==> src/rtl/multicycle_ctrl_if.sv <==
// Instruction handshake, ALU/memory status and datapath control bundle for multicycle_ctrl.
// The slave side is the controller; the master side is fetch plus the datapath.
interface multicycle_ctrl_if;
  logic [31:0] instr;
  logic        instr_valid;
  logic        instr_ready;
  logic        alu_negative;
  logic        alu_zero;
  logic        alu_overflow;
  logic        alu_carry;
  logic        mem_done;
  logic        Reg2Loc;
  logic        ALUSrc;
  logic        IorR;
  logic        MemRead;
  logic        MemWrite;
  logic        MemToReg;
  logic        RegWrite;
  logic        Move;
  logic        ZorK;
  logic        Bor8;
  logic [2:0]  ALUOp;
  logic [3:0]  xfer;
  logic [3:0]  flags;
  logic        pc_update;
  logic        br_taken;
  logic        illegal;
  logic        mem_err;

  modport master (
    output instr, instr_valid, alu_negative, alu_zero, alu_overflow, alu_carry, mem_done,
    input  instr_ready, Reg2Loc, ALUSrc, IorR, MemRead, MemWrite, MemToReg, RegWrite,
           Move, ZorK, Bor8, ALUOp, xfer, flags, pc_update, br_taken, illegal, mem_err
  );

  modport slave (
    input  instr, instr_valid, alu_negative, alu_zero, alu_overflow, alu_carry, mem_done,
    output instr_ready, Reg2Loc, ALUSrc, IorR, MemRead, MemWrite, MemToReg, RegWrite,
           Move, ZorK, Bor8, ALUOp, xfer, flags, pc_update, br_taken, illegal, mem_err
  );
endinterface

==> src/rtl/multicycle_ctrl.sv <==
// Multi-cycle LEGv8 control sequencer: IDLE -> DEC -> EX -> (MEM) -> (WB), driving all
// datapath controls, holding the NZVC flags and reporting retirement/branch decisions.
module multicycle_ctrl #(
  parameter int MEM_TIMEOUT = 16
) (
  input  logic clk,
  input  logic reset,
  multicycle_ctrl_if.slave bus
);

  localparam int CW = (MEM_TIMEOUT > 2) ? $clog2(MEM_TIMEOUT) : 1;

  typedef enum logic [2:0] {S_IDLE, S_DEC, S_EX, S_MEM, S_WB} state_e;

  typedef enum logic [3:0] {
    OP_ILL, OP_ADDI, OP_ADDS, OP_SUBS, OP_LDUR, OP_STUR, OP_LDURB, OP_STURB,
    OP_MOVZ, OP_MOVK, OP_B, OP_CBZ, OP_BLT
  } op_e;

  typedef struct packed {
    logic       reg2loc;
    logic       alu_src;
    logic       ior_r;
    logic       mem_read;
    logic       mem_write;
    logic       mem_to_reg;
    logic       reg_write;
    logic       move;
    logic       zork;
    logic       bor8;
    logic [2:0] alu_op;
    logic [3:0] xfer;
    logic       pc_update;
    logic       br_taken;
    logic       illegal;
    logic       mem_err;
    logic       instr_ready;
  } ctl_t;

  state_e        state_q, state_d;
  logic [31:0]   ir_q, ir_d;
  logic [3:0]    flags_q, flags_d;
  logic [CW-1:0] cnt_q, cnt_d;
  op_e           op;
  ctl_t          ctl;
  logic          is_load;
  logic          unused_ir;

  always_comb begin
    op = OP_ILL;
    if      (ir_q[31:22] == 10'b1001000100)  op = OP_ADDI;
    else if (ir_q[31:21] == 11'b10101011000) op = OP_ADDS;
    else if (ir_q[31:21] == 11'b11101011000) op = OP_SUBS;
    else if (ir_q[31:21] == 11'b11111000010) op = OP_LDUR;
    else if (ir_q[31:21] == 11'b11111000000) op = OP_STUR;
    else if (ir_q[31:21] == 11'b00111000010) op = OP_LDURB;
    else if (ir_q[31:21] == 11'b00111000000) op = OP_STURB;
    else if (ir_q[31:23] == 9'b110100101)    op = OP_MOVZ;
    else if (ir_q[31:23] == 9'b111100101)    op = OP_MOVK;
    else if (ir_q[31:26] == 6'b000101)       op = OP_B;
    else if (ir_q[31:24] == 8'b10110100)     op = OP_CBZ;
    else if (ir_q[31:24] == 8'b01010100 && ir_q[3:0] == 4'b1011) op = OP_BLT;
  end

  assign is_load   = (op == OP_LDUR) || (op == OP_LDURB);
  assign unused_ir = ^ir_q[20:4];

  // ALU/address controls set up in EX and held through MEM and WB.
  function automatic ctl_t ex_ctl(op_e o);
    ctl_t c = '0;
    case (o)
      OP_ADDI: begin c.alu_src = 1'b1; c.alu_op = 3'b010; end
      OP_ADDS: begin c.reg2loc = 1'b1; c.alu_op = 3'b010; end
      OP_SUBS: begin c.reg2loc = 1'b1; c.alu_op = 3'b011; end
      OP_LDUR, OP_LDURB, OP_STUR, OP_STURB: begin
        c.alu_src = 1'b1;
        c.ior_r   = 1'b1;
        c.alu_op  = 3'b010;
      end
      default: ;
    endcase
    return c;
  endfunction

  function automatic ctl_t mem_ctl(op_e o);
    ctl_t c = '0;
    c.mem_read  = (o == OP_LDUR) || (o == OP_LDURB);
    c.mem_write = (o == OP_STUR) || (o == OP_STURB);
    c.bor8      = (o == OP_LDURB) || (o == OP_STURB);
    if (c.mem_read || c.mem_write) c.xfer = c.bor8 ? 4'b0001 : 4'b1000;
    return c;
  endfunction

  always_comb begin
    // NOTE: every output of this block gets a default first so no path can infer a latch.
    state_d         = state_q;
    ir_d            = ir_q;
    flags_d         = flags_q;
    cnt_d           = '0;
    ctl             = '0;
    ctl.instr_ready = (state_q == S_IDLE);
    // A reset cycle drives no controls, pulses or writes, whatever the state.
    if (!reset) begin
      case (state_q)
        S_IDLE: begin
          if (bus.instr_valid) begin
            ir_d    = bus.instr;
            state_d = S_DEC;
          end
        end
        S_DEC: begin
          if (op == OP_ILL) begin
            ctl.illegal = 1'b1;
            state_d     = S_IDLE;
          end else begin
            state_d = S_EX;
          end
        end
        S_EX: begin
          ctl     = ex_ctl(op);
          state_d = S_WB;
          case (op)
            OP_ADDS, OP_SUBS:
              flags_d = {bus.alu_negative, bus.alu_zero, bus.alu_overflow, bus.alu_carry};
            OP_LDUR, OP_LDURB, OP_STUR, OP_STURB: state_d = S_MEM;
            OP_B:   begin ctl.pc_update = 1'b1; ctl.br_taken = 1'b1;                   state_d = S_IDLE; end
            OP_CBZ: begin ctl.pc_update = 1'b1; ctl.br_taken = bus.alu_zero;            state_d = S_IDLE; end
            OP_BLT: begin ctl.pc_update = 1'b1; ctl.br_taken = flags_q[3] ^ flags_q[1]; state_d = S_IDLE; end
            default: ;
          endcase
        end
        S_MEM: begin
          ctl   = ex_ctl(op) | mem_ctl(op);
          cnt_d = cnt_q + CW'(1);
          if (bus.mem_done) begin
            if (is_load) begin
              state_d = S_WB;
            end else begin
              ctl.pc_update = 1'b1;
              state_d       = S_IDLE;
            end
          end else if (cnt_q == CW'(MEM_TIMEOUT - 1)) begin
            ctl.mem_err = 1'b1;
            state_d     = S_IDLE;
          end
        end
        S_WB: begin
          ctl            = ex_ctl(op);
          if (is_load) ctl = ex_ctl(op) | mem_ctl(op);
          ctl.mem_to_reg = is_load;
          ctl.move       = (op == OP_MOVZ) || (op == OP_MOVK);
          ctl.zork       = (op == OP_MOVK);
          ctl.reg_write  = 1'b1;
          ctl.pc_update  = 1'b1;
          state_d        = S_IDLE;
        end
        default: state_d = S_IDLE;
      endcase
    end
  end

  always_ff @(posedge clk) begin
    // NOTE: sequential state uses non-blocking assignments so every flop samples pre-edge values.
    if (reset) begin
      state_q <= S_IDLE;
      ir_q    <= '0;
      flags_q <= '0;
      cnt_q   <= '0;
    end else begin
      state_q <= state_d;
      ir_q    <= ir_d;
      flags_q <= flags_d;
      cnt_q   <= cnt_d;
    end
  end

  assign bus.instr_ready = ctl.instr_ready;
  assign bus.Reg2Loc     = ctl.reg2loc;
  assign bus.ALUSrc      = ctl.alu_src;
  assign bus.IorR        = ctl.ior_r;
  assign bus.MemRead     = ctl.mem_read;
  assign bus.MemWrite    = ctl.mem_write;
  assign bus.MemToReg    = ctl.mem_to_reg;
  assign bus.RegWrite    = ctl.reg_write;
  assign bus.Move        = ctl.move;
  assign bus.ZorK        = ctl.zork;
  assign bus.Bor8        = ctl.bor8;
  assign bus.ALUOp       = ctl.alu_op;
  assign bus.xfer        = ctl.xfer;
  assign bus.flags       = flags_q;
  assign bus.pc_update   = ctl.pc_update;
  assign bus.br_taken    = ctl.br_taken;
  assign bus.illegal     = ctl.illegal;
  assign bus.mem_err     = ctl.mem_err;

endmodule

==> src/flat_wrapper.sv <==
// flat-port wrapper written by rule: the top's interface ports become plain ports
module multicycle_ctrl_flat 
#(
  parameter int MEM_TIMEOUT = 16
)
  (clk, reset, bus_instr, bus_instr_valid, bus_alu_negative, bus_alu_zero, bus_alu_overflow, bus_alu_carry, bus_mem_done, bus_instr_ready, bus_Reg2Loc, bus_ALUSrc, bus_IorR, bus_MemRead, bus_MemWrite, bus_MemToReg, bus_RegWrite, bus_Move, bus_ZorK, bus_Bor8, bus_ALUOp, bus_xfer, bus_flags, bus_pc_update, bus_br_taken, bus_illegal, bus_mem_err);
  multicycle_ctrl_if bus_i ();
  input  logic clk;
  input  logic reset;
  input wire logic [$bits(bus_i.instr)-1:0] bus_instr;
  input wire logic [$bits(bus_i.instr_valid)-1:0] bus_instr_valid;
  input wire logic [$bits(bus_i.alu_negative)-1:0] bus_alu_negative;
  input wire logic [$bits(bus_i.alu_zero)-1:0] bus_alu_zero;
  input wire logic [$bits(bus_i.alu_overflow)-1:0] bus_alu_overflow;
  input wire logic [$bits(bus_i.alu_carry)-1:0] bus_alu_carry;
  input wire logic [$bits(bus_i.mem_done)-1:0] bus_mem_done;
  output wire logic [$bits(bus_i.instr_ready)-1:0] bus_instr_ready;
  output wire logic [$bits(bus_i.Reg2Loc)-1:0] bus_Reg2Loc;
  output wire logic [$bits(bus_i.ALUSrc)-1:0] bus_ALUSrc;
  output wire logic [$bits(bus_i.IorR)-1:0] bus_IorR;
  output wire logic [$bits(bus_i.MemRead)-1:0] bus_MemRead;
  output wire logic [$bits(bus_i.MemWrite)-1:0] bus_MemWrite;
  output wire logic [$bits(bus_i.MemToReg)-1:0] bus_MemToReg;
  output wire logic [$bits(bus_i.RegWrite)-1:0] bus_RegWrite;
  output wire logic [$bits(bus_i.Move)-1:0] bus_Move;
  output wire logic [$bits(bus_i.ZorK)-1:0] bus_ZorK;
  output wire logic [$bits(bus_i.Bor8)-1:0] bus_Bor8;
  output wire logic [$bits(bus_i.ALUOp)-1:0] bus_ALUOp;
  output wire logic [$bits(bus_i.xfer)-1:0] bus_xfer;
  output wire logic [$bits(bus_i.flags)-1:0] bus_flags;
  output wire logic [$bits(bus_i.pc_update)-1:0] bus_pc_update;
  output wire logic [$bits(bus_i.br_taken)-1:0] bus_br_taken;
  output wire logic [$bits(bus_i.illegal)-1:0] bus_illegal;
  output wire logic [$bits(bus_i.mem_err)-1:0] bus_mem_err;
  assign bus_i.instr = bus_instr;
  assign bus_i.instr_valid = bus_instr_valid;
  assign bus_i.alu_negative = bus_alu_negative;
  assign bus_i.alu_zero = bus_alu_zero;
  assign bus_i.alu_overflow = bus_alu_overflow;
  assign bus_i.alu_carry = bus_alu_carry;
  assign bus_i.mem_done = bus_mem_done;
  assign bus_instr_ready = bus_i.instr_ready;
  assign bus_Reg2Loc = bus_i.Reg2Loc;
  assign bus_ALUSrc = bus_i.ALUSrc;
  assign bus_IorR = bus_i.IorR;
  assign bus_MemRead = bus_i.MemRead;
  assign bus_MemWrite = bus_i.MemWrite;
  assign bus_MemToReg = bus_i.MemToReg;
  assign bus_RegWrite = bus_i.RegWrite;
  assign bus_Move = bus_i.Move;
  assign bus_ZorK = bus_i.ZorK;
  assign bus_Bor8 = bus_i.Bor8;
  assign bus_ALUOp = bus_i.ALUOp;
  assign bus_xfer = bus_i.xfer;
  assign bus_flags = bus_i.flags;
  assign bus_pc_update = bus_i.pc_update;
  assign bus_br_taken = bus_i.br_taken;
  assign bus_illegal = bus_i.illegal;
  assign bus_mem_err = bus_i.mem_err;
  multicycle_ctrl #(.MEM_TIMEOUT(MEM_TIMEOUT)) u_core (.clk(clk), .reset(reset), .bus(bus_i));
endmodule
==> config.mk <==
export PLATFORM = ihp-sg13g2
export DESIGN_NAME = multicycle_ctrl_flat
export DESIGN_NICKNAME = d
export VERILOG_FILES = /design/src/rtl/multicycle_ctrl_if.sv /design/src/rtl/multicycle_ctrl.sv /design/src/flat_wrapper.sv
export SDC_FILE = /design/constraint.sdc
export NUM_CORES = 1
export LEC_CHECK = 0
export BUFFER_PORTS_ARGS = -buffer_cell sg13g2_buf_2
export CAP_MARGIN = 20
export CORE_MARGIN = 35
export CORE_UTILIZATION = 46
export CTS_CLUSTER_SIZE = 7
export DETAILED_ROUTE_END_ITERATION = 8
export GPL_TIMING_DRIVEN = 0
export PLACE_DENSITY = 0.86
export SYNTH_ARGS = -nofsm -noshare
export SYNTH_HDL_FRONTEND = slang
export SYNTH_SLANG_ARGS = --single-unit
==> constraint.sdc <==
create_clock -name clk -period 1.2 [get_ports clk]
set_clock_uncertainty 0.15 [all_clocks]
set_input_delay 0.18 -clock clk [delete_from_list [all_inputs] [get_ports clk]]
set_output_delay 0.18 -clock clk [all_outputs]
set_load 0.1 [all_outputs]
# After elaboration in Yosys (flattened, before gate mapping)
# Index checks and enable logic that the tools add are counted.
op_classes:
  add_sub_neg: 1
  n_eq_ne: 32
  mux: 61
  n_bitwise: 4
  reduce_logical: 17
op_table:
  columns: ["cell", "count"]
  rows:
  - ["4-bit 2-to-1 mux", 19]
  - ["19-bit one-hot mux with 3 select lines", 1]
  - ["11-bit equality test, second input constant", 4]
  - ["22-bit 2-to-1 mux", 2]
  - ["22-bit by 19-bit OR with 22-bit output", 2]
  - ["4-bit equality test, second input constant", 7]
  - ["3-bit 2-to-1 mux", 9]
  - ["1-bit 2-to-1 mux", 23]
  - ["11-bit by 9-bit equality test with 1-bit output, second input constant", 2]
  - ["9-bit equality test, second input constant", 2]
  - ["4-bit by 3-bit equality test with 1-bit output, second input constant", 4]
  - ["2-bit one-hot mux with 3 select lines", 2]
  - ["3-bit one-hot mux with 4 select lines", 1]
  - ["10-bit equality test, second input constant", 1]
  - ["4-bit by 2-bit equality test with 1-bit output, second input constant", 2]
  - ["8-bit by 7-bit equality test with 1-bit output, second input constant", 1]
  - ["8-bit equality test, second input constant", 1]
  - ["3-bit by 2-bit equality test with 1-bit output, second input constant", 2]
  - ["6-bit by 3-bit equality test with 1-bit output, second input constant", 1]
  - ["3-bit one-hot mux with 2 select lines", 1]
  - ["2-bit AND reduction", 3]
  - ["6-bit OR reduction", 1]
  - ["1-bit logical OR", 5]
  - ["5-bit OR reduction", 1]
  - ["17 further kinds", 18]
word_totals:
  ff_bits: 43
  inputBits: 40
  out_inout_bits: 26
  word_cells: 119

# Longest topological paths before layout
# Gate-level depths: netlist of run 1.
logic_depth:
  word_depth: 25
  mapped_depth: 8
  mapped_depth_nobuf: 7

# Worst setup path before layout of run 1
# OpenSTA, ideal clock, no wires.
synth_timing:
  kind: "reg-to-output"
  start: "reg u_core.state_q[0]"
  end: "out bus_xfer[0]"
  arrival_ns: 1.778
  required_time_ns: 0.870
  path_slack_ns: -0.908
  stages_incl_launch_ff: 9
  n_path_buf: 2
  cell_sequence: "dfrbpq_1 -> buf_8 -> or3_1 -> or2_1 -> inv_2 -> a22oi_1 -> nor2b_1 -> and3_1 -> buf_1"
synth_between:
  elab_chain_cells: 3
  word_cells_on_any_way: 5
  cone_classes: "3 x eq/ne; 2 x mux"
synth_rtl:
  columns: ["element", "line", "rtl"]
  rows:
  - ["start: declaration", "multicycle_ctrl.sv:40", "state_e state_q, state_d;"]
  - ["start signal: assignment", "multicycle_ctrl.sv:170", "state_q <= state_d;"]
  - ["3-bit equality test / 3-bit by 2-bit equality test with 1-bit output (equally long branches)", "multicycle_ctrl.sv:104", "case (state_q)"]
  - ["19-bit one-hot mux with 3 select lines *", "multicycle_ctrl.sv:104", null]
  - ["22-bit 2-to-1 mux *", "multicycle_ctrl.sv:103", "if (!reset) begin"]
  - ["end: declaration", "flat_wrapper.sv:29", "output wire logic [$bits(bus_i.xfer)-1:0] bus_xfer;"]
# Every way passes the cells marked *; elsewhere a longest branch is shown, timed or not.

# Worst setup path in the final report of run 1
# Same ends and word-level chain as after synthesis.

==> results of run 1 <==
power groups by stage:
stage / registers (uW) / logic (uW) / clock network, uW
after floorplan: 1270 / 196 / 0
after global placement: 1280 / 251 / 0
after detailed placement: 1270 / 268 / 0
after CTS: 1260 / 347 / 368
after global routing: 1260 / 475 / 418
final: 1260 / 454 / 395
per-stage QoR:
stage | worst slack [ns] | std cells | utilization, % | total power [uW] | setup TNS [ns]
2_1_floorplan | -0.495 | 223 | - | 1460 | -4.49
3_3_place_gp | -0.365 | 268 | 60.1 | 1530 | -3.66
3_5_place_dp | -0.533 | 274 | 60.9 | 1540 | -6.96
4_1_cts | -0.528 | 318 | 75.6 | 1970 | -6.74
5_1_grt | -0.635 | 345 | 82.9 | 2150 | -11.12
6_report | -0.563 | 345 | 82.9 | 2110 | -9.52
layer usage:
metal | global-route usage (%) | up-vias | share of wire, %
Metal1 | - | 949 | -
Metal2 | 13.3 | 943 | 50
Metal3 | 6.85 | 158 | 36
Metal4 | 0.162 | 3 | 14
Metal5 | 0 | - | 0.26
Yosys cell counts (2+ instances only):
| cell type | number |
|---|---|
| buf_1 | 7 |
| and3_1 | 3 |
| a22oi_1 | 3 |
| a21oi_1 | 20 |
| nand2b_1 | 12 |
| inv_1 | 3 |
| nor2_1 | 20 |
| dfrbpq_1 | 26 |
| nor2b_1 | 6 |
| or2_1 | 6 |
| and4_1 | 3 |
| nand4_1 | 5 |
| and2_1 | 3 |
| nand2_1 | 40 |
| a221oi_1 | 2 |
| buf_2 | 2 |
| mux2_1 | 4 |
| nand3_1 | 6 |
| nor4_1 | 2 |
| or3_1 | 2 |
| nor3_1 | 4 |
| xor2_1 | 3 |
registers in the layout, indices dropped and copies added, names as in the netlist:
register and flops:
u_core.state_q 3, u_core.bus.flags 4, u_core.ir_q 15, u_core.cnt_q 4
cell usage in the layout (no fill, tap or decap), types with 6 or more instances in the layout:
cell / instances
a21oi_1: 12
a21oi_2: 8
buf_1: 44
buf_16: 6
buf_2: 39
buf_4: 7
buf_8: 20
dfrbpq_1: 13
dfrbpq_2: 13
dlygate4sd3_1: 14
nand2_1: 31
nand2_2: 10
nand2b_1: 10
nand3_1: 6
nor2_1: 11
nor2_2: 10
nor2b_1: 6
tiehi: 26
kinds of logic after synthesis:
logic type / synth area share (%)
AND/OR/NAND/NOR: 37.5
flip-flops: 44.5
buffers and inverters: 4.06
AO/OA/AOI/OAI: 8.93
multiplexers: 2.53
other: 0.507
XOR/XNOR: 2.03
critical path, cell delays in order, from the launching register on:
cell	delay, ns
dfrbpq_2	0.20
buf_8	0.08
buf_16	0.07
or3_1	0.15
or2_2	0.17
inv_4	0.03
a22oi_1	0.06
nor2b_1	0.11
and3_2	0.19
buf_8	0.09
buf_16	0.08
path summary, 6_finish.rpt:
path	endpoint	slack, ns	depth (start not counted)
setup / recovery	bus_xfer[0]	-0.56	10
setup reg to reg	u_core.state_q[1]$_SDFFE_PP0P_	-0.41	8
hold / removal	u_core.ir_q[1]$_SDFFE_PP0P_	0.007	3
hold reg to reg	u_core.ir_q[24]$_SDFFE_PP0P_	0.17	2
layout make-up:
| cell class | count | area (um^2) |
|---|---|---|
| clock buffer | 6 | 79.8 |
| multi-input combinational | 154 | 1630 |
| clock inverter | 2 | 10.9 |
| tie | 29 | 210 |
| fill | 194 | 1020 |
| timing repair buffer | 116 | 1560 |
| inverter | 4 | 32.7 |
| sequential | 26 | 1300 |
| buffer | 8 | 107 |
timing repair:
action                                  CTS  global route
hold buffers                             10             4
hold endpoints to repair                 10             4
endpoints found under the setup margin   33            34
resized for setup                        62            37
setup buffers                            27            28
cloned                                    0             0
pin swaps                                20            30
==> flow_metrics.env, run 1 <==
export IMPL_status="finished with violations"
export IMPL_failed_checks="setup timing"
export IMPL_tapCellCount=0
export IMPL_drt_iter0_markers=155
export IMPL_tightest_slew_ns=0.337
export IMPL_power_leakage_uw=0.122
export IMPL_worstPathRequired_ns=0.87
export IMPL_setup_slack_ns=-0.563
export IMPL_die_width_um=149
export IMPL_die_h_um=149
export IMPL_design_area_mm2=0.00493
export IMPL_io_pin_count=66
export IMPL_clockRootBuffer="buf_4"
export IMPL_combinationalPowerShare_pct=21.5
export IMPL_cts_sinks=26
export IMPL_nets=384
export IMPL_fin_crit_ns=1.76
export IMPL_final_max_slew_violation_count=0
export IMPL_yosysTopAreaCellShare_pct=44.5
export IMPL_ys_seq_area_share_pct=44.5
export IMPL_reg2reg_from="u_core.ir_q[23]$_SDFFE_PP0P_"
export IMPL_ys_warn_count=1
export IMPL_syn_inst=196
export IMPL_syn_cell_area_mm2=0.00286
export IMPL_grt_max_degree=9
export IMPL_power_per_cell_area_mw_per_mm2=428
export IMPL_postSynthAreaPerCell_um2=14.6
export IMPL_insertion_delay_ns=0.21
export IMPL_cp_max_fo=2
export IMPL_place_area_mm2=0.00362
export IMPL_cts_tree="done"
export IMPL_period_share_pct=147
export IMPL_synth_top_cell_by_area="dfrbpq_1"
export IMPL_seq_power_share_pct=59.7
export IMPL_max_clock_path_buffers=2
export IMPL_critical_path_endpoint_type="primary output"
export IMPL_wl_metal2_um=5300
export IMPL_max_vdd_ir_drop_mv=7.32
export IMPL_fp_row_count=20
export IMPL_relSlewSlack_pct=86.6
export IMPL_dr_wl_metal3_um=3860
export IMPL_grt_overflow=0
export IMPL_dr_wl_metal4_um=1510
export IMPL_dr_pass1_iters=4
export IMPL_wl_um=10700
export IMPL_antenna_found_initial=0
export IMPL_diodes=0
export IMPL_drcViolationCount=0
export IMPL_viasPerCell=5.95
export IMPL_place_gp_congestion=0.523
export IMPL_routedWlPerCell_um=31.0
export IMPL_synthToLayoutAreaGrowth_pct=72.2
export IMPL_crit_arrival_ns=1.43
export IMPL_grt_use_total_pct=4.88
export IMPL_p_switching_uw=496
export IMPL_vias=2053
export IMPL_synthTopCellsByArea="dfrbpq_1 44%, nand2_1 10%, a21oi_1 6.3%"
export IMPL_rsz0062_at_grt="true"
export IMPL_core_area_mm2=0.00595
export IMPL_yosysUniqueCellTypes=36
export IMPL_hold_slack_ns=0.00665
export IMPL_dp_hpwl_um=5480
export IMPL_clk_pin_slew_ns=0.05
export IMPL_start_util_pct=48.1
export IMPL_pwr_share_clk_pct=18.7
export IMPL_crit_type="reg -> out"
export IMPL_setup_viol=26
export IMPL_synth_ff_type="dfrbpq_1"
export IMPL_numCtsBuffers=5
export IMPL_min_path_type="in -> reg"
export IMPL_ant_nets=0
export IMPL_hold_viol=0
export IMPL_synth_seq_cells=26
export IMPL_drv_cap=0
export IMPL_fmax_mhz=567
export IMPL_grt_pass1_vias=1714
export IMPL_cp_startpoint="u_core.state_q[0]$_SDFFE_PP0P_"
export IMPL_drive_gt1_share_pct=38.8
export IMPL_grt_pass1_wl_um=11900
export IMPL_htreeDepth=2
export IMPL_netSwitchingFraction_pct=23.5
export IMPL_fanout_violations=0
export IMPL_port_buffers=45
export IMPL_min_from="bus_instr[1]"
export IMPL_internal_power_uw=1610
export IMPL_startpoint_type="flip-flop"
export IMPL_fp_dieArea_mm2=0.0222
No activity file was read; power rests on OpenSTA's default activity.
==> inputs of run 2 (changes only) <==
--- a/config.mk
+++ b/config.mk
@@ -6,8 +6,8 @@
 export NUM_CORES = 1
 export LEC_CHECK = 0
 export BUFFER_PORTS_ARGS = -buffer_cell sg13g2_buf_2
-export CAP_MARGIN = 20
-export CORE_MARGIN = 35
+export CAP_MARGIN = 30
+export CORE_MARGIN = 25
 export CORE_UTILIZATION = 46
 export CTS_CLUSTER_SIZE = 7
 export DETAILED_ROUTE_END_ITERATION = 8
==> run 2 against run 1 <==
  * The flow still finishes with violations (setup timing)
  * Flip-flop and latch count is the same
  * Die area down 25%
  * Via count increased by 2.2%
  * Critical path type unchanged
  * Global-route usage grew 1.9 points
  * Sequential power about the same
  * Critical path depth is 1 lower
  * Clock power down 5%
==> flow_metrics.env, run 2 (same netlist as run 1, synthesis figures left out) <==
export IMPL_status="finished with violations"
export IMPL_failed_checks="setup timing"
export IMPL_hold_slack_ns=0.0134
export IMPL_drt_iter0_markers=191
export IMPL_cts_tree="done"
export IMPL_grt_pass1_vias=1879
export IMPL_max_clock_path_buffers=2
export IMPL_fp_row_count=20
export IMPL_port_buffers=45
export IMPL_core_area_mm2=0.00591
export IMPL_setup_viol=44
export IMPL_antenna_found_initial=0
export IMPL_fp_dieArea_mm2=0.0166
export IMPL_dp_hpwl_um=5190
export IMPL_final_common_cell="buf_1"
export IMPL_io_pin_count=66
export IMPL_tapCellCount=0
export IMPL_diodes=0
export IMPL_synthToLayoutAreaGrowth_pct=82.3
export IMPL_numCtsBuffers=5
export IMPL_grt_overflow=0
export IMPL_drcViolationCount=0
export IMPL_insertion_delay_ns=0.20
export IMPL_final_cell_count_no_fill=359
export IMPL_place_gp_congestion=0.484
export IMPL_crit_arrival_ns=1.40
export IMPL_rsz0062_at_grt="true"
export IMPL_dp_cells=274
export IMPL_vias=2098
export IMPL_worstPathRequired_ns=0.87
export IMPL_ant_nets=0
export IMPL_cp_slowest_cell="dfrbpq_2"
export IMPL_tightest_slew_ns=0.267
export IMPL_critPathMaxStageDelay_ns=0.21
export IMPL_metal4_usage_pct=0.314
export IMPL_largest_reg_flops=15
export IMPL_busiest_layer="Metal2"
export IMPL_grt_max_degree=9
export IMPL_mostFrequentLayoutCells="51 x buf_1, 39 x buf_2, 26 x buf_8, 26 x tiehi, 22 x nand2_2"
export IMPL_power_per_cell_area_mw_per_mm2=415
export IMPL_cp_cell_sequence="inv_1 > or3_1 > or2_2 > inv_4 > a22oi_1 > nor2b_2 > and3_2 > buf_8 > buf_16"
export IMPL_period_share_pct=144
export IMPL_dr_pass1_iters=4
export IMPL_routedWlPerCell_um=28.4
export IMPL_crit_type="reg -> out"
export IMPL_start_util_pct=48.4
export IMPL_min_path_type="in -> reg"
export IMPL_clockRootBuffer="buf_4"
export IMPL_grt_use_metal2_pct=19.1
export IMPL_max_vdd_ir_drop_mv=6.92
export IMPL_viasPerCell=5.84
export IMPL_regMostFlops="u_core.ir_q"
export IMPL_cts_sinks=26
export IMPL_fanout_violations=0
export IMPL_grt_use_total_pct=6.83
export IMPL_drive_gt1_share_pct=45.1
export IMPL_die_width_um=129
export IMPL_nets=398
export IMPL_hold_viol=0
export IMPL_pre_cts_slack_ns=-0.509
export IMPL_power_leakage_uw=0.112
export IMPL_fin_crit_ns=1.73
export IMPL_fmax_mhz=579
export IMPL_final_max_slew_violation_count=0
export IMPL_grt_pass1_wl_um=12400
export IMPL_relSlewSlack_pct=89.3
export IMPL_setup_slack_ns=-0.526
export IMPL_startpoint_type="flip-flop"
export IMPL_drv_cap=0
export IMPL_fin_util_pct=88.3
export IMPL_grtUsagemetal3_pct=9.13
export IMPL_critical_path_endpoint_type="primary output"
export IMPL_wl_um=10200
export IMPL_cp_max_fo=2
export IMPL_htreeDepth=2
export IMPL_clk_pin_slew_ns=0.05
export IMPL_final_fill_count=149
export IMPL_die_h_um=129
-- run 2: changes by cell type in the layout (fill, tap and decap cells not counted), moves of 2 or more --
cell | before | now
nand2_1 | 31 | 19
buf_8 | 20 | 26
buf_1 | 44 | 51
nand2_2 | 10 | 22
a21oi_2 | 8 | 15
buf_4 | 7 | 9
a21oi_1 | 12 | 5
-- run 2: layout make-up --
type                            count  area [um^2]  area share, %
Clock buffer                        6         79.8           1.53
Tie cell                           29          210           4.03
Sequential cell                    26         1300           24.9
Multi-Input combinational cell    154         1710           32.8
Clock inverter                      2         10.9          0.209
Inverter                            4         32.7          0.626
Buffer                              8          107           2.05
Timing Repair Buffer              130         1770           33.8
-- run 2: path summary, 6_finish.rpt --
check	from	to	slack (ns)	cells past startpoint
hold / removal	bus_instr[26]	u_core.ir_q[26]$_SDFFE_PP0P_	0.01	3
hold reg to reg	u_core.ir_q[24]$_SDFFE_PP0P_	u_core.ir_q[24]$_SDFFE_PP0P_	0.16	2
setup reg to reg	u_core.ir_q[31]$_SDFFE_PP0P_	u_core.state_q[1]$_SDFFE_PP0P_	-0.21	8
setup / recovery	u_core.state_q[2]$_SDFFE_PP0P_	bus_xfer[0]	-0.53	9
-- run 2: repair_timing --
action,in CTS,in global routing
hold endpoints to repair,12,1
setup buffers,37,34
hold buffers,12,1
pin swaps,20,39
gates resized for setup,67,63
setup endpoints to repair,33,43
-- run 2: routing by layer --
layer,routed length [um],part of all wire (%)
Metal5,11,0.11
Metal4,793,7.8
Metal3,3910,38
Metal2,5470,54
-- run 2: critical path, delay by kind of cell, from the launching register on --
family / cells / cell delay [ns]
AO/OA/AOI/OAI: 1 / 0.10
buffers and inverters: 4 / 0.27
flip-flops: 1 / 0.21
AND/OR/NAND/NOR: 4 / 0.62
-- run 2: report_power, final --
group          internal (uW)  total (uW)  switching (uW)
registers               1230        1260            32.8
logic                    261         524             263
clock network            169         377             208
total                   1660        2170             504
-- run 2: metrics by stage --
step / setup TNS, ns / total power [uW] / cell area (um^2)
global route: -11.26 / 2230 / 5220
global placement: -3.66 / 1530 / 3580
finish: -8.77 / 2170 / 5220
detailed placement: -5.90 / 1540 / 3620
CTS: -5.93 / 1990 / 4610
floorplan: -4.49 / 1460 / 3170
==> inputs of run 3 (changes only) <==
--- a/config.mk
+++ b/config.mk
@@ -5,14 +5,14 @@
 export SDC_FILE = /design/constraint.sdc
 export NUM_CORES = 1
 export LEC_CHECK = 0
+export ABC_AREA = 1
 export BUFFER_PORTS_ARGS = -buffer_cell sg13g2_buf_2
 export CAP_MARGIN = 30
-export CORE_MARGIN = 25
 export CORE_UTILIZATION = 46
 export CTS_CLUSTER_SIZE = 7
 export DETAILED_ROUTE_END_ITERATION = 8
 export GPL_TIMING_DRIVEN = 0
-export PLACE_DENSITY = 0.86
+export PLACE_DENSITY = 0.85
 export SYNTH_ARGS = -nofsm -noshare
 export SYNTH_HDL_FRONTEND = slang
 export SYNTH_SLANG_ARGS = --single-unit
==> run 3 against run 2 <==
  * The flow still finishes with violations (setup timing)
  * Final area is 4.1% lower
  * Setup slack worse by 0.017 ns
  * Global-route usage is 1.7 points higher
  * Power is 2.9% higher
  * Flip-flop and latch count stayed put
  * Critical path type unchanged
  * First-iteration DRC count is 65% higher
  * Synthesized area is 4.4% higher
==> flow_metrics.env, run 3 <==
export IMPL_status="finished with violations"
export IMPL_failed_checks="setup timing"
export IMPL_critical_path_endpoint_type="primary output"
export IMPL_p_switching_uw=590
export IMPL_cp_slowest_cell="dfrbpq_2"
export IMPL_cts_tree="done"
export IMPL_grt_max_degree=9
export IMPL_fp_dieArea_mm2=0.0134
export IMPL_port_buffers=45
export IMPL_cp_max_fo=3
export IMPL_tightest_slew_ns=0.224
export IMPL_setup_viol=25
export IMPL_pwr_share_clk_pct=16.8
export IMPL_die_width_um=116
export IMPL_synthTopCellsByArea="dfrbpq_1 43%, nand2_1 8.3%, a21oi_1 8.2%"
export IMPL_die_h_um=116
export IMPL_wl_um=10600
export IMPL_pre_cts_slack_ns=-0.293
export IMPL_synth_seq_cells=26
export IMPL_insertion_delay_ns=0.20
export IMPL_min_path_type="in -> reg"
export IMPL_ys_warn_count=1
export IMPL_dr_pass1_iters=4
export IMPL_clk_pin_slew_ns=0.06
export IMPL_hold_slack_ns=0.0195
export IMPL_synthToLayoutAreaGrowth_pct=67.5
export IMPL_drcViolationCount=0
export IMPL_combinationalPowerShare_pct=23.5
export IMPL_viasPerCell=5.81
export IMPL_mostFrequentLayoutCells="54 x buf_1, 40 x buf_2, 29 x nor2_2"
export IMPL_multi_input_area_mm2=0.00155
export IMPL_grt_use_total_pct=8.57
export IMPL_tapCellCount=0
export IMPL_fp_row_count=20
export IMPL_drive_gt1_share_pct=45.5
export IMPL_io_pin_count=66
export IMPL_synth_ff_type="dfrbpq_1"
export IMPL_startpoint_type="flip-flop"
export IMPL_cts_sinks=26
export IMPL_netSwitchingFraction_pct=26.4
export IMPL_worstPathRequired_ns=0.87
export IMPL_hold_viol=0
export IMPL_rsz0062_at_grt="true"
export IMPL_dp_hpwl_um=5260
export IMPL_syn_inst=234
export IMPL_largest_reg_flops=15
export IMPL_final_fill_count=221
export IMPL_ys_top_cells_by_count="34 x nand2_1, 29 x inv_1, 28 x nor2_1"
export IMPL_critPathMaxStageDelay_ns=0.21
export IMPL_grt_overflow=0
export IMPL_internal_power_uw=1640
export IMPL_final_common_cell="buf_1"
export IMPL_diodes=0
export IMPL_relSlewSlack_pct=91.1
export IMPL_period_share_pct=145
export IMPL_power_per_cell_area_mw_per_mm2=446
export IMPL_fin_crit_ns=1.74
export IMPL_setup_slack_ns=-0.542
export IMPL_nets=426
export IMPL_grt_pass1_vias=2010
export IMPL_yosysTopAreaCellShare_pct=42.6
export IMPL_yosysUniqueCellTypes=24
export IMPL_start_util_pct=49.3
export IMPL_antenna_found_initial=0
export IMPL_drv_cap=0
export IMPL_drt_iter0_markers=316
export IMPL_grt_pass1_wl_um=12900
export IMPL_final_max_slew_violation_count=0
export IMPL_fmax_mhz=574
export IMPL_crit_arrival_ns=1.41
export IMPL_ys_seq_area_share_pct=42.6
export IMPL_regMostFlops="u_core.ir_q"
export IMPL_seq_power_share_pct=59.7
export IMPL_htreeDepth=2
export IMPL_synth_most_common_cell="nand2_1"
export IMPL_syn_cell_area_mm2=0.00299
export IMPL_register_area_mm2=0.00130
export IMPL_vias=2250
export IMPL_max_vdd_ir_drop_mv=6.99
export IMPL_power_leakage_uw=0.120
export IMPL_ant_nets=0
export IMPL_routedWlPerCell_um=27.3
export IMPL_max_clock_path_buffers=2
export IMPL_numCtsBuffers=5
export IMPL_clockRootBuffer="buf_4"
export IMPL_cp_cell_sequence="inv_2 > nor3_2 > inv_2 > nor2_2 > nor3_2 > inv_1 > o21ai_1 > nand2_1 > buf_8"
export IMPL_crit_type="reg -> out"
export IMPL_synth_top_cell_by_area="dfrbpq_1"
export IMPL_place_gp_congestion=0.512
export IMPL_core_area_mm2=0.00606
export IMPL_postSynthAreaPerCell_um2=12.8
export IMPL_fanout_violations=0
## run 3: critical path, delay by kind of cell, from the launching register on
kind                   cells  cell delay, ns
AOI/OAI and AO/OA          1            0.12
buffers and inverters      4            0.34
DFF                        1            0.21
and+or+nand+nor            4            0.53
## run 3: kinds of logic after synthesis
logic type / Yosys count / synth area share (%)
flops: 26 / 42.6
xor+xnor: 1 / 0.486
other cells: 2 / 0.486
simple gates: 104 / 29.6
compound gates: 51 / 15.5
buf+inv: 50 / 11.3
## run 3: repair_timing
| item | in CTS | in global routing |
|---|---|---|
| setup buffers | 39 | 35 |
| pin swaps | 23 | 28 |
| hold endpoints to repair | 4 | 0 |
| hold buffers | 4 | 0 |
| resized for setup | 61 | 43 |
| setup endpoints to repair | 23 | 39 |
## run 3: worst paths after layout
check        cells past startpoint                      startpoint  slack (ns)                          endpoint
max                              9  u_core.state_q[1]$_SDFFE_PP0P_       -0.54                      bus_ALUOp[1]
min                              3                    bus_alu_zero        0.02  u_core.bus.flags[2]$_SDFFE_PP0P_
max reg2reg                     13    u_core.ir_q[24]$_SDFFE_PP0P_       -0.39    u_core.state_q[0]$_SDFFE_PP0P_
min reg2reg                      1      u_core.cnt_q[0]$_SDFF_PP0_        0.14        u_core.cnt_q[0]$_SDFF_PP0_
## run 3: area by class of cell
class                   instances  share of cell area [%]
clock buffers                   6                    1.60
multi-input cells             156                    30.9
clock inverters                 2                   0.218
inverters                      41                    5.98
flip-flops and latches         26                    26.0
plain buffers                   9                    1.92
repair buffers                118                    29.1
tie cells                      29                    4.21
## run 3: metal layers
metal,routed length (um),vias to the layer above,GRT usage (%)
Metal5,6,-,0
Metal4,1800,4,1.37
Metal3,3670,203,11.8
Metal2,5090,1015,22.8
Metal1,-,1028,-
## run 3: metrics by stage
stage	TNS (ns)	cell area [um^2]	power (uW)	instances	utilization, %
detailed placement	-2.88	3740	1680	311	61.8
floorplan	-5.26	3300	1580	261	-
global placement	-2.80	3710	1660	306	61.2
CTS	-5.04	4560	2100	360	75.2
global route	-9.85	5000	2300	387	82.6
finish	-8.19	5000	2230	387	82.6
## run 3: power by group through the flow
stage,sequential (uW),clock [uW],combinational [uW]
6_report,1330,374,524
2_1_floorplan,1320,0,253
5_1_grt,1340,410,553
4_1_cts,1320,378,404
3_3_place_gp,1330,0,325
3_5_place_dp,1340,0,341
